File: src/rtl/if_prefetch_queue.sv
`timescale 1ns/1ps
// if_prefetch_queue: sequential instruction prefetcher feeding the IF stage through an in-order FIFO.
// Optional macro PREFETCH_BYPASS_EN forwards a response straight to the outputs when the queue is empty.
module if_prefetch_queue #(
   parameter int unsigned DEPTH    = 4,
   parameter logic [31:0] RESET_PC = 32'h0000_0000
) (
   input  logic        clk,
   input  logic        n_rst,
   input  logic        redirect,
   input  logic [31:0] redirect_pc,
   output logic        mem_req,
   output logic [31:0] mem_addr,
   input  logic        mem_gnt,
   input  logic        mem_rvalid,
   input  logic [31:0] mem_rdata,
   output logic        out_valid,
   output logic [31:0] out_instr,
   output logic [31:0] out_pc,
   input  logic        out_ready
);

   localparam int unsigned PW = (DEPTH > 1) ? $clog2(DEPTH) : 1;
   localparam int unsigned CW = $clog2(DEPTH + 1);
   localparam logic [CW:0] FULL_OCC = (CW + 1)'(DEPTH);

   logic [31:0]   fetch_pc;
   logic          active;
   logic [CW-1:0] count, outstanding, discard, outstanding_n;
   logic [PW-1:0] wr_ptr, rd_ptr, pcq_wr, pcq_rd;
   logic [CW:0]   occ;

   logic [31:0] instr_q [DEPTH];
   logic [31:0] pc_q    [DEPTH];
   logic [31:0] pcq     [DEPTH];

   logic        grant, resp, resp_keep, fifo_valid, enq, pop;
   logic [31:0] resp_pc;

   // active keeps mem_req low in the cycle right after reset while staying a pure function of state
   assign occ      = {1'b0, count} + {1'b0, outstanding};
   assign mem_req  = active && (occ < FULL_OCC);
   assign mem_addr = fetch_pc;

   assign grant         = mem_req && mem_gnt;
   assign resp          = mem_rvalid && (outstanding != '0);
   assign resp_keep     = resp && (discard == '0) && !redirect;
   assign resp_pc       = pcq[pcq_rd];
   assign fifo_valid    = (count != '0);
   assign pop           = fifo_valid && out_ready && !redirect;
   assign outstanding_n = outstanding + CW'(grant) - CW'(resp);

   always_comb begin
      out_valid = fifo_valid;
      out_instr = fifo_valid ? instr_q[rd_ptr] : '0;
      out_pc    = fifo_valid ? pc_q[rd_ptr]    : '0;
      enq       = resp_keep;
`ifdef PREFETCH_BYPASS_EN
      if (!fifo_valid && resp_keep) begin
         out_valid = 1'b1;
         out_instr = mem_rdata;
         out_pc    = resp_pc;
         enq       = !out_ready;
      end
`endif
   end

   // Companion PC FIFO is never flushed: stale responses still retire their entry in order.
   always_ff @(posedge clk) begin
      if (grant) pcq[pcq_wr] <= fetch_pc;
      if (enq) begin
         instr_q[wr_ptr] <= mem_rdata;
         pc_q[wr_ptr]    <= resp_pc;
      end
   end

   always_ff @(posedge clk) begin
      if (!n_rst) begin
         fetch_pc    <= RESET_PC;
         active      <= 1'b0;
         count       <= '0;
         outstanding <= '0;
         discard     <= '0;
         wr_ptr      <= '0;
         rd_ptr      <= '0;
         pcq_wr      <= '0;
         pcq_rd      <= '0;
      end else begin
         active      <= 1'b1;
         outstanding <= outstanding_n;
         if (grant) pcq_wr <= pcq_wr + PW'(1);
         if (resp)  pcq_rd <= pcq_rd + PW'(1);
         if (redirect) begin
            count    <= '0;
            wr_ptr   <= '0;
            rd_ptr   <= '0;
            discard  <= outstanding_n;
            fetch_pc <= redirect_pc & 32'hFFFF_FFFC;
         end else begin
            if (grant) fetch_pc <= fetch_pc + 32'd4;
            if (resp && discard != '0) discard <= discard - CW'(1);
            if (enq) wr_ptr <= wr_ptr + PW'(1);
            if (pop) rd_ptr <= rd_ptr + PW'(1);
            count <= count + CW'(enq) - CW'(pop);
         end
      end
   end

endmodule

File: config.mk
export PLATFORM = ihp-sg13g2
export DESIGN_NAME = if_prefetch_queue
export DESIGN_NICKNAME = d
export VERILOG_FILES = /design/src/rtl/if_prefetch_queue.sv
export SDC_FILE = /design/constraint.sdc
export NUM_CORES = 1
export LEC_CHECK = 0
export BUFFER_PORTS_ARGS = -buffer_cell sg13g2_buf_2
export CORE_ASPECT_RATIO = 1.25
export CORE_MARGIN = 25
export CORE_UTILIZATION = 33
export DETAILED_ROUTE_END_ITERATION = 8
export GPL_TIMING_DRIVEN = 0
export PLACE_DENSITY = 0.6
export SLEW_MARGIN = 20
export SYNTH_ARGS = -nofsm -noshare
export SYNTH_HDL_FRONTEND = slang
export SYNTH_SLANG_ARGS = --single-unit
File: constraint.sdc
create_clock -name clk -period 1.65 [get_ports clk]
set_input_delay 0.0825 -clock clk [delete_from_list [all_inputs] [get_ports clk]]
set_output_delay 0.0825 -clock clk [all_outputs]
set_load 0.005 [all_outputs]
==> reports/metrics.cfg <==
[yosys]
ys_warn_count = 1
synth_xor_xnor_area_share = 0.0146
synthCells = 1368
synth_cell_types = 36
synthMuxAreaShare = 0.278
avgSynthCellArea_sq_um = 26.9
yosys_register_bits = 420
yosysSeqAreaShare = 0.560
netlist_area_sq_mm = 0.0368
synth_top_flop_cell = dfrbpq_1
synth_comb_area_leader = multiplexers
synth_simple_gate_area_frac = 0.0543
synth-compound-area-share = 0.0199

[sta]
slew_viol_final = 0
max_slew_margin = 0.822
skew_ns = 0.00944
finalCritPeriodShare = 0.978
holdWs_ns = 0.121
tightest_slew_ns = 0.447
drv_fanout = 0
fin_crit_ns = 1.61
setup_violations = 0
timing.fmax_mhz = 620
hold_viol = 0

[grt]
grt_overflow = 0
grt_max_degree = 9
antenna_found_initial = 0
grt_pass1_wl_mm = 108
grt_pass1_vias = 13800
grt_usage = 0.0642

[floorplanning]
start_util = 0.333
rows = 98
die_area_sq_mm = 0.148
coreArea_sq_mm = 0.110
tapCellCount = 0
fp.dieW_microns = 349
die_h_microns = 423
io_pins = 168

[power_and_ir_drop]
ir_drop_uv = 7910
powerDensity_mw_per_mm2 = 564
p_leak_nw = 4350

[finish]
design_area_sq_mm = 0.0466
nFillCells = 6333
final_common_cell = tiehi
nets = 2245
multi_input_area_sq_mm = 0.0135
seqCellArea_sq_mm = 0.0206
syn_to_final_growth_pct = 26.7
antenna_cells = 0
layout_common_cells = tiehi (420), dfrbpq_1 (417), mux2_1 (370)
drive_above_1_share = 0.192

[status]
status = completed

[cts]
clockRootBuffer = buf_16
numCtsBuffers = 62
clock-sinks = 420
cts_tree = built
h-tree-depth = 3
clock_latency_ns = 0.29
path_clk_slew_ns = 0.03
cts_max_path_buffers = 3

[drt]
route.detailed.drc = 0
antenna_left = 0
vias = 12300
via_per_inst = 5.63
drtIter0Drc = 444
metal2Wirelength_mm = 40.7
postRouteWirelength_mm = 72.8
wl_per_cell_microns = 33.4
dr.pass1.iters = 4
dr_wl_metal4_microns = 766
metal3_length_mm = 31.3

[critical_path]
crit_type = flip-flop to flip-flop
reg2reg_depth = 11
rrSetupSlack_ns = 0.04
cp-start-kind = flip-flop
cp-end-kind = flip-flop
cp.required_ns = 1.81
reg2reg_from = mem_addr[13]$_SDFFE_PN0P_
arrival_ns = 1.77
path_max_fanout = 8
r2r_end = mem_addr[24]$_SDFFE_PN0P_

[min_path]
whs_path_depth = 4
hold_path_class = input port to flip-flop
hp-start = mem_rvalid

[flow_run]
cap_violations = 0

[placed_design]
place.detailed.hpwl_mm = 55.2
place_congestion = 0.514
placed_cell_area_sq_mm = 0.0419
port_buffers = 159

## state kept, by name, summed over array words and instances, names as in the netlist, named ones only
| register | flops |
|---|---|
| pcq_wr | 2 |
| instr_q | 128 |
| mem_addr | 30 |
| active | 1 |
| outstanding | 3 |
| pcq_rd | 2 |
| discard | 3 |
| pcq | 120 |
| count | 3 |
| rd_ptr | 2 |
| wr_ptr | 2 |
| pc_q | 120 |
## per-layer routing
metal / vias up / part of all wire / GRT usage
Metal1: 6561 / - / -
Metal2: 5600 / 0.56 / 0.162
Metal5: - / 0 / 0
Metal4: 0 / 0.011 / 0
Metal3: 91 / 0.43 / 0.101
## how the worst max path moves through the flow
stage / slack, ns / end / cells past startpoint / start
6_report: 0.04 / mem_addr[24]$_SDFFE_PN0P_ / 11 / mem_addr[13]$_SDFFE_PN0P_
5_1_grt: -0.02 / mem_addr[24]$_SDFFE_PN0P_ / 11 / mem_addr[13]$_SDFFE_PN0P_
4_1_cts: 0.0003 / instr_q[1][7]$_DFFE_PP_ / 11 / outstanding[1]$_SDFF_PN0_
3_5_place_dp: -0.46 / out_pc[20] / 10 / count[1]$_SDFF_PP0_
3_3_place_gp: 0.07 / out_pc[6] / 7 / count[1]$_SDFF_PP0_
2_1_floorplan: 0.40 / mem_addr[27]$_SDFFE_PN0P_ / 8 / mem_addr[15]$_SDFFE_PN0P_
## cells by family after synthesis
logic type / after synthesis
mux: 462
flops: 420
xor+xnor: 37
buf+inv: 170
simple gates: 198
compound gates: 79
other cells: 2
## area by class of cell
| class | count | share of cell area |
|---|---|---|
| clock buffer | 65 | 0.0633 |
| clock inverter | 1 | 0.000234 |
| multi-input combinational | 776 | 0.291 |
| tie | 424 | 0.0661 |
| sequential | 420 | 0.442 |
| buffer | 152 | 0.0564 |
| timing repair buffer | 325 | 0.0799 |
| inverter | 14 | 0.00164 |
## what timing repair did
| item | in CTS | in global routing |
|---|---|---|
| resized for setup | 97 | 53 |
| endpoints found under the setup margin | 368 | 334 |
| pin swaps | 4 | 17 |
| hold buffers | 63 | 0 |
| hold endpoints to repair | 159 | 0 |
| setup buffers | 4 | 10 |
## worst max-delay path, cell delays in order (launching register included)
cell      delay (ns)
dfrbpq_1        0.20
buf_8           0.09
buf_4           0.12
and4_1          0.16
buf_2           0.09
nand4_1         0.14
buf_2           0.12
buf_4           0.08
buf_4           0.11
nor4_2          0.17
xnor2_1         0.13
a21oi_1         0.08
## report_power, final
| part | internal, mW | switching [mW] |
|---|---|---|
| logic | 1.29 | 0.758 |
| registers | 15.1 | 0.328 |
| clock network | 5.73 | 3.06 |
| total | 22.1 | 4.15 |
## per-stage QoR
step	setup WS, ns	total power [mW]	setup TNS, ns	cells	util
3_5_place_dp	-0.457	17.5	-65.48	2038	0.380
6_report	0.0364	26.3	0	2177	0.422
4_1_cts	0.000312	26.4	0	2168	0.419
2_1_floorplan	0.400	16.9	0	1790	-
3_3_place_gp	0.0725	17.4	0	1949	0.374
5_1_grt	-0.0217	27.1	-0.0247	2177	0.422
## Yosys cell counts (5+ instances only)
master    instances  area share
dfrbpq_1        420        0.56
nor4_1           13      0.0038
nor3_1            9      0.0022
buf_1            69       0.014
buf_8            33       0.021
a21oi_1          37      0.0091
nor2_1           21      0.0041
and4_1            7      0.0028
xnor2_1          30       0.012
buf_2            17      0.0042
nand2_1          20      0.0039
xor2_1            7      0.0028
o21ai_1          38      0.0094
mux2_1          370        0.18
and2_1           66       0.016
nor4_2           10      0.0059
nand4_1           9      0.0027
mux4_1           92       0.095
nand2b_1          5      0.0012
inv_1            14      0.0021
and3_1            6      0.0021
nand3_1          14      0.0035
buf_16           21       0.026
buf_4            16      0.0063
Power figures use the tool's default switching activity.
